**src/rtl/cyclic_fn_checker_pkg.sv**
```systemverilog
// Shared types and constants for the cyclic function checker.
package cyclic_fn_checker_pkg;

  typedef enum logic [2:0] {
    IDLE,
    DRIVE,
    WAIT,
    SAMPLE,
    DONE
  } state_t;

  // Tap mask in polynomial order: bit (e-1) set for each term x^e of x^8+x^6+x^5+x^4+1.
  localparam logic [7:0] LFSR_TAPS = 8'b1011_1000;

  localparam logic [7:0] DEFAULT_LFSR_SEED = 8'hA5;

  // One right-shift step of the Fibonacci LFSR. For a right shift, term x^e taps register bit
  // 8-e, which is the bit-reversed position of the mask bit, so the mask is mirrored here.
  function automatic logic [7:0] lfsr_next(input logic [7:0] cur);
    logic [7:0] mask;
    for (int i = 0; i < 8; i++) begin
      mask[i] = LFSR_TAPS[7-i];
    end
    return {^(cur & mask), cur[7:1]};
  endfunction

endpackage

```
**src/rtl/cyc_chk_lfsr.sv**
```systemverilog
// 8-bit Fibonacci LFSR stimulus source with synchronous seed load and single-step advance.
module cyc_chk_lfsr
  import cyclic_fn_checker_pkg::*;
(
  input  logic       clk,
  input  logic       rst,
  input  logic       load_i,
  input  logic       step_i,
  input  logic [7:0] seed_i,
  output logic       out_bit_o
);

  logic [7:0] lfsr_q;

  // Reset and load both return to the seed; load has priority over step.
  always_ff @(posedge clk) begin
    if (rst) begin
      lfsr_q <= seed_i;
    end else if (load_i) begin
      lfsr_q <= seed_i;
    end else if (step_i) begin
      lfsr_q <= lfsr_next(lfsr_q);
    end
  end

  assign out_bit_o = lfsr_q[0];

endmodule

```
**config.mk**
```make
export PLATFORM = asap7
export DESIGN_NAME = cyc_chk_lfsr
export DESIGN_NICKNAME = d
export VERILOG_FILES = /design/src/rtl/cyclic_fn_checker_pkg.sv /design/src/rtl/cyc_chk_lfsr.sv
export SDC_FILE = /design/constraint.sdc
export NUM_CORES = 1
export LEC_CHECK = 0
export BUFFER_PORTS_ARGS = -buffer_cell BUFx4_ASAP7_75t_R
export CORE_MARGIN = 1
export CORE_UTILIZATION = 38
export CORNER = TC
export DETAILED_ROUTE_END_ITERATION = 16
export SLEW_MARGIN = 30
export SYNTH_ARGS = -nofsm -noshare
export SYNTH_HDL_FRONTEND = slang
export SYNTH_SLANG_ARGS = --single-unit
export TNS_END_PERCENT = 50
```
**constraint.sdc**
```tcl
# times in ps, capacitances in fF
create_clock -name clk -period 174 [get_ports clk]
set_input_delay 8.7 -clock clk [delete_from_list [all_inputs] [get_ports clk]]
set_output_delay 8.7 -clock clk [all_outputs]
set_load 2 [all_outputs]
```
### Yosys cells after proc, flatten, opt, wreduce, memory -nomap -nowiden

Index checks and enable logic that the tools add are counted.

| cells by class | value |
|---|---|
| multiplexer cells | 3 |
| reductions and logical operators | 2 |

Operators by type and width:

| kind | number |
|---|---|
| 2-to-1 mux 8 bit | 3 |
| XOR reduction 8 bit | 1 |
| nonzero test 3 bit | 1 |

| storage, ports and cells | value |
|---|---|
| register bits after elaboration | 8 |
| input bits | 12 |
| output and inout bits | 1 |
| word-level logic and storage cells | 6 |

### Logic depth before layout (Yosys ltp)

Gate-level depths: netlist (run 1).

| depth | value |
|---|---|
| word-level depth | 4 |
| mapped depth | 5 |
| mapped depth without buffers | 3 |

### Worst setup path before layout (run 1)

No wires, ideal clock.

| timing | value |
|---|---|
| path type | reg2reg |
| start | register lfsr_q[3] |
| end | register lfsr_q[7] |
| setup time | 20.4 ps |
| arrival time | 145.2 ps |
| required time | 153.6 ps |
| slack | 8.4 ps |
| cell stages (with the launch flop) | 4 |
| buffers on the path | 0 |
| period minus slack after synthesis | 165.6 ps |
| path through | DFFHQNx1 -> XOR2x2 -> XNOR2x1 -> AO221x1 |

| on the way | value |
|---|---|
| longest elaborated chain between the ends | 4 |

Ends and longest elaborated chain:

| what | RTL line | text |
|---|---|---|
| start: declaration | cyc_chk_lfsr.sv:13 | `logic [7:0] lfsr_q;` |
| start signal: assignment | cyc_chk_lfsr.sv:18 | `lfsr_q <= seed_i;` |
| start signal: assignment | cyc_chk_lfsr.sv:20 | `lfsr_q <= seed_i;` |
| start signal: assignment | cyc_chk_lfsr.sv:22 | `lfsr_q <= lfsr_next(lfsr_q);` |
| XOR reduction 8 bit | cyclic_fn_checker_pkg.sv:24 | `return {^(cur & mask), cur[7:1]};` |
| 2-to-1 mux 8 bit | cyc_chk_lfsr.sv:21 | `end else if (step_i) begin` |
| 2-to-1 mux 8 bit | cyc_chk_lfsr.sv:19 | `end else if (load_i) begin` |
| 2-to-1 mux 8 bit | cyc_chk_lfsr.sv:17 | `if (rst) begin` |

No other way between the ends. The select of a mux whose other input is x is not followed.
A chain may end at the register's enable or synchronous reset.

### Worst setup path in the final report (run 1)

Same ends and word-level chain as after synthesis.

==> results.py, run 1 <==
metrics = {
    "floorplanning": {
        "fp.dieW_um": 6.03,
        "initial_core_util_pct": 40.9,
        "die_h_um": 6.03,
        "core_um2": 15.1,
        "die_area_um2": 36.4,
        "io_pins": 13,
        "num_rows": 14,
    },
    "worst_setup_path": {
        "r2r-end": "lfsr_q[7]$_DFFE_PP_",
        "path_max_fanout": 2,
        "cp_data_arrival_time_ps": 184,
        "max_stage_delay_ps": 57,
        "rr_worst_depth": 3,
        "r2r_slack_ps": 15,
        "crit_type": "flip-flop to flip-flop",
        "critPathSlowestCell": "DFFHQNx1",
        "crit_required_ps": 200,
        "endpoint_kind": "flip-flop",
        "worstPathCellList": "XOR2x2 -> XNOR2x1 -> AO221x1",
        "r2r_start": "lfsr_q[3]$_DFFE_PP_",
        "crit_path_start_kind": "flip-flop",
    },
    "placed_design": {
        "gp_congestion": 0.473,
        "dp.cells": 88,
        "dp_slack_ps": 12.0,
        "place.port_buffers": 12,
        "dp_hpwl_um": 73.6,
    },
    "yosys": {
        "syn_inst": 47,
        "synthXorXnorAreaFrac_pct": 8.02,
        "synthAdderAreaFrac_pct": 0,
        "syn_area_um2": 6.18,
        "synth_comb_area_leader": "compound AO/OA/AOI/OAI gates",
        "synth_compound_area_share_pct": 25.7,
        "synth-seq-cells": 8,
        "synthesis.nets": 59,
        "synth_cell_types": 15,
        "yosys.area_share.simple_pct": 17.0,
        "yosys_warnings": 1,
        "syn-mean-instance-area_um2": 0.132,
        "seq_area_frac_synth_pct": 37.7,
    },
    "clock_network": {
        "cts_resized": 0,
        "h-tree-depth": 1,
        "cts-root-buf": "BUFx2",
        "cts_inserted_buffers": 3,
        "path_clk_slew_ps": 16,
        "cts_setup_buffers": 0,
        "cts_tree": "done",
        "clock_sinks": 8,
        "cts_buffer_depth": 2,
        "holdBufCountCts": 4,
        "clock_latency_ps": 37,
    },
    "sta": {
        "layout_min_cycle_time_ps": 159,
        "max_slew_margin_pct": 84.0,
        "finalCritPeriodShare_pct": 91.1,
        "fin_worst_skew_ps": 1.58,
        "final_max_slew_viol_count": 0,
        "tns_ps": 0,
        "rsz0062_at_grt": "no",
        "setup_ws_ps": 15.5,
        "hold_viol": 0,
        "fmaxAchievable_mhz": 6310,
        "worstMarginPinSlew_ps": 51.1,
        "finalSetupViolations": 0,
    },
    "hold_path": {
        "hp-class": "input pin to flip-flop",
        "hold-path-endpoint": "lfsr_q[0]$_DFFE_PP_",
        "whs_path_depth": 2,
        "hold_path_startpoint": "seed_i[0]",
    },
    "finish": {
        "layout_commonest_cell": "BUFx4",
        "final_util_pct": 57.3,
        "stdcell_count": 96,
        "drive_gt1_share_pct": 52.9,
        "largest_register_ffs": 8,
        "layout.nets": 82,
        "top_regs": "lfsr_q x8",
        "area_delta_synth_final_pct": 40.1,
        "antenna_cells": 0,
        "largest-register": "lfsr_q",
        "layout_common_cells": "BUFx4 (12), BUFx2 (8), DFFHQNx1 (8)",
    },
    "power_and_ir_drop": {
        "ir_worst_vdd_v": 0.00295,
        "intPower_uw": 101,
        "power_frac_comb_pct": 27.1,
        "clkPwrFrac_pct": 26.4,
        "seq_power_share_pct": 46.5,
        "netSwitchingFraction_pct": 25.8,
        "p_sw_uw": 35.2,
        "leakage_uw": 0.00687,
        "power_density_nw_per_um2": 15700,
    },
    "global_routing": {
        "grt_start_max_net_pins": 17,
        "grt_pass1_wl_um": 181,
        "gr-total-overflow": 0,
        "grt_pass1_vias": 457,
        "grtUsageTotal_pct": 4.14,
    },
    "route": {
        "first_pass_iters": 1,
        "vias": 462,
        "ant_nets": 0,
        "routedWlPerCell_um": 1.06,
        "viasPerCell": 4.81,
        "drc": 0,
        "drt-total-wl_um": 102,
        "drt_iter0_drc": 0,
    },
    "run": {
        "maxCapViolCount": 0,
    },
    "outcome": {
        "outcome": "completed",
    },
}
-- worst max path at each step --
| stage | start | to | slack [ps] | depth (start not counted) |
|---|---|---|---|---|
| detailed placement | lfsr_q[3]$_DFFE_PP_ | lfsr_q[7]$_DFFE_PP_ | 12 | 3 |
| floorplan | lfsr_q[3]$_DFFE_PP_ | lfsr_q[7]$_DFFE_PP_ | 8 | 3 |
| CTS | lfsr_q[3]$_DFFE_PP_ | lfsr_q[7]$_DFFE_PP_ | 16 | 3 |
| global route | lfsr_q[3]$_DFFE_PP_ | lfsr_q[7]$_DFFE_PP_ | 13 | 3 |
| global placement | lfsr_q[3]$_DFFE_PP_ | lfsr_q[7]$_DFFE_PP_ | 15 | 3 |
| finish | lfsr_q[3]$_DFFE_PP_ | lfsr_q[7]$_DFFE_PP_ | 15 | 3 |
-- power groups by stage --
stage	Clock (uW)	Sequential, uW	Combinational, uW
2_1_floorplan	0	65.2	25.1
3_3_place_gp	0	64.8	35.3
3_5_place_dp	0	64.9	35.2
4_1_cts	36.2	63.5	36.8
5_1_grt	38.7	63.8	38.8
6_report	35.9	63.5	37.0
-- area by class of cell --
class | count | area (um^2)
Inverter | 7 | 0.306
Clock buffer | 3 | 0.219
Timing Repair Buffer | 20 | 1.85
Tap cell | 28 | 0.816
Fill cell | 92 | 6.44
Multi-Input combinational cell | 30 | 3.13
Sequential cell | 8 | 2.33
-- worst max-delay path: cells and delay by family, from the launching register on --
| family | cells | cell delay [ps] |
|---|---|---|
| AO/OA/AOI/OAI | 1 | 28 |
| XOR/XNOR | 2 | 61 |
| flip-flops | 1 | 57 |
-- cell usage after synthesis (all sizes together) --
cell type | instances | area [um^2]
DFFHQN | 8 | 2.33
AO21 | 7 | 0.627
INV | 7 | 0.306
NAND2 | 7 | 0.612
OA211 | 7 | 0.816
AND2 | 2 | 0.175
BUF | 2 | 0.408
NOR2 | 2 | 0.175
XNOR2 | 2 | 0.335
AO221 | 1 | 0.146
OR2 | 1 | 0.0875
XOR2 | 1 | 0.160
-- cells by family (layout without fill, tap and decap cells) --
kind of cell	Yosys count	in the layout
AND/OR/NAND/NOR	12	12
AO/OA/AOI/OAI	15	15
flip-flops	8	8
XOR/XNOR	3	3
buffers and inverters	9	30
-- metrics by stage --
step / total power, uW / area, um^2 / hold WS (ps)
after detailed placement: 100 / 8.08 / 41.3
after global placement: 100 / 8.08 / 41.2
after CTS: 137 / 8.59 / 0.361
final: 136 / 8.66 / 0.284
after floorplan: 90.3 / 6.18 / 16.9
after global routing: 141 / 8.66 / 0.215
-- routing by layer --
layer	routed length, um	GRT usage (%)	vias up
M4	11	3.22	10
M3	44	6.67	18
M7	0	0	-
M2	41	8.37	238
M6	0	0	0
M1	-	-	196
M5	5	2.45	0
Note: power is estimated with default switching activity, not from simulation.
==> inputs of run 2 (changes only) <==
==> constraint.sdc (replaced) <==
# times in ps, capacitances in fF
create_clock -name clk -period 204 [get_ports clk]
set_input_delay 10.2 -clock clk [delete_from_list [all_inputs] [get_ports clk]]
set_output_delay 10.2 -clock clk [all_outputs]
set_load 2 [all_outputs]
==> run 2 against run 1 <==
Count of clock-buffer cells in the layout is the same. Worst hold slack gained 3.7 ps. Routed wire length down 2.0%. Critical path depth unchanged. Worst setup slack improved by 25 ps. Non-clock buffer count down 2. Global-route usage decreased by 0.082 points. Clock power down 13%. Core utilization decreased by 1.3 points. Sequential share of layout area rose by 0.60 points. Via count down 3.7%. Highest routed layer unchanged. Clock skew grew 0.34 ps. Critical endpoint unchanged.
==> results.py, run 2 (synthesis gave the netlist of run 1 again) <==
metrics = {
    "worst_setup_path": {
        "cp_data_arrival_time_ps": 190,
        "endpoint_kind": "flip-flop",
        "worstPathCellList": "XOR2x2 -> XNOR2x1 -> AO221x1",
        "crit_required_ps": 230,
        "path_buf_inv": 0,
        "r2r_start": "lfsr_q[3]$_DFFE_PP_",
        "critPathSlowestCell": "DFFHQNx1",
        "path_max_fanout": 3,
        "startpoint": "lfsr_q[3]$_DFFE_PP_",
        "max_stage_delay_ps": 61,
        "crit_type": "flip-flop to flip-flop",
        "crit_family": "XOR/XNOR gates",
        "crit_path_start_kind": "flip-flop",
        "r2r_slack_ps": 40,
    },
    "hold_path": {
        "hp-class": "input pin to flip-flop",
        "hold_path_startpoint": "seed_i[1]",
    },
    "clock_network": {
        "cts-root-buf": "BUFx2",
        "clock_latency_ps": 38,
        "cts_tree": "done",
        "cts_setup_buffers": 0,
        "cts_buffer_depth": 2,
        "path_clk_slew_ps": 16,
        "cts_inserted_buffers": 3,
        "holdBufCountCts": 0,
        "clock_sinks": 8,
        "cts_resized": 0,
        "h-tree-depth": 1,
    },
    "global_routing": {
        "gr-total-overflow": 0,
        "grtUsageTotal_pct": 4.06,
        "grt_pass1_wl_um": 172,
        "grt_pass1_vias": 428,
        "grt_start_max_net_pins": 17,
    },
    "floorplanning": {
        "io_pins": 13,
        "die_area_um2": 36.4,
        "num_rows": 14,
        "initial_core_util_pct": 40.9,
        "core_um2": 15.1,
        "die_h_um": 6.03,
        "fp.dieW_um": 6.03,
    },
    "finish": {
        "top_regs": "lfsr_q x8",
        "layout_commonest_cell": "BUFx4",
        "drive_gt1_share_pct": 51.5,
        "largest-register": "lfsr_q",
        "layout.nets": 80,
        "antenna_cells": 0,
        "stdcell_count": 94,
        "layout_common_cells": "BUFx4 (12), BUFx2 (9), DFFHQNx1 (8)",
        "fill_cells": 99,
        "largest_register_ffs": 8,
        "area_delta_synth_final_pct": 37.0,
    },
    "route": {
        "vias": 445,
        "viasPerCell": 4.73,
        "ant_nets": 0,
        "drt-total-wl_um": 100,
        "first_pass_iters": 2,
        "drc": 0,
        "drt_iter0_drc": 5,
        "routedWlPerCell_um": 1.06,
    },
    "sta": {
        "hold_viol": 0,
        "finalCritPeriodShare_pct": 80.3,
        "layout_min_cycle_time_ps": 164,
        "final_max_slew_viol_count": 0,
        "max_slew_margin_pct": 84.6,
        "tns_ps": 0,
        "rsz0062_at_grt": "no",
        "fin_worst_skew_ps": 1.92,
        "fmaxAchievable_mhz": 6110,
        "worstMarginPinSlew_ps": 49.3,
        "finalSetupViolations": 0,
    },
    "placed_design": {
        "place.port_buffers": 12,
        "dp.cells": 85,
        "gp_congestion": 0.488,
        "dp_hpwl_um": 70.4,
    },
    "power_and_ir_drop": {
        "seq_power_share_pct": 47.7,
        "p_sw_uw": 29.9,
        "ir_worst_vdd_v": 0.00268,
        "intPower_uw": 84.7,
        "leakage_uw": 0.00662,
        "power_frac_comb_pct": 25.2,
        "clkPwrFrac_pct": 27.1,
        "power_density_nw_per_um2": 13500,
        "netSwitchingFraction_pct": 26.1,
    },
    "outcome": {
        "outcome": "completed",
    },
    "run": {
        "maxCapViolCount": 0,
    },
}
## run 2: layer usage
metal / GRT usage, % / vias up / share of wire [%] / wire, um
M7: 0 / - / 0 / 0
M6: 0 / 0 / 0 / 0
M5: 3.19 / 0 / 8.0 / 8
M4: 2.86 / 10 / 8.0 / 8
M3: 6.76 / 18 / 44 / 44
M2: 7.53 / 225 / 39 / 39
M1: - / 192 / - / -
## run 2: through the flow
stage               total power (uW)  hold slack (ps)  cell area [um^2]  utilization [%]  worst slack (ps)
floorplan                       77.1             18.4              6.18                -              38.4
global placement                83.0             42.6              7.81             51.7              36.6
detailed placement              83.1             42.9              7.81             51.7              35.6
CTS                              113           0.0692              8.03             53.2              39.9
global route                     119             1.54              8.47             56.1              36.2
finish                           115             4.03              8.47             56.1              40.2
## run 2: worst reg2reg max path, stage by stage, from the launching register on
cell and delay, ps:
DFFHQNx1 61, XOR2x2 42, XNOR2x1 21, AO221x1 28
## run 2: worst paths after layout
kind | endpoint | cells past startpoint
max | lfsr_q[7]$_DFFE_PP_ | 3
min | lfsr_q[1]$_DFFE_PP_ | 2
max reg2reg | lfsr_q[7]$_DFFE_PP_ | 3
min reg2reg | lfsr_q[7]$_DFFE_PP_ | 2
## run 2: power groups by stage
stage	registers (uW)	logic (uW)	clock network, uW
detailed placement	56.0	27.1	0
global route	54.9	30.5	33.6
global placement	55.9	27.0	0
CTS	54.7	27.2	31.4
finish	54.7	28.9	31.1
floorplan	55.6	21.4	0
## run 2: layout make-up
cell class | instances | area, um^2 | area share, %
clock buffer | 3 | 0.219 | 2.58
timing repair buffer | 18 | 1.66 | 19.6
multi-input combinational | 30 | 3.13 | 37.0
inverter | 7 | 0.306 | 3.61
sequential | 8 | 2.33 | 27.5
tap | 28 | 0.816 | 9.64
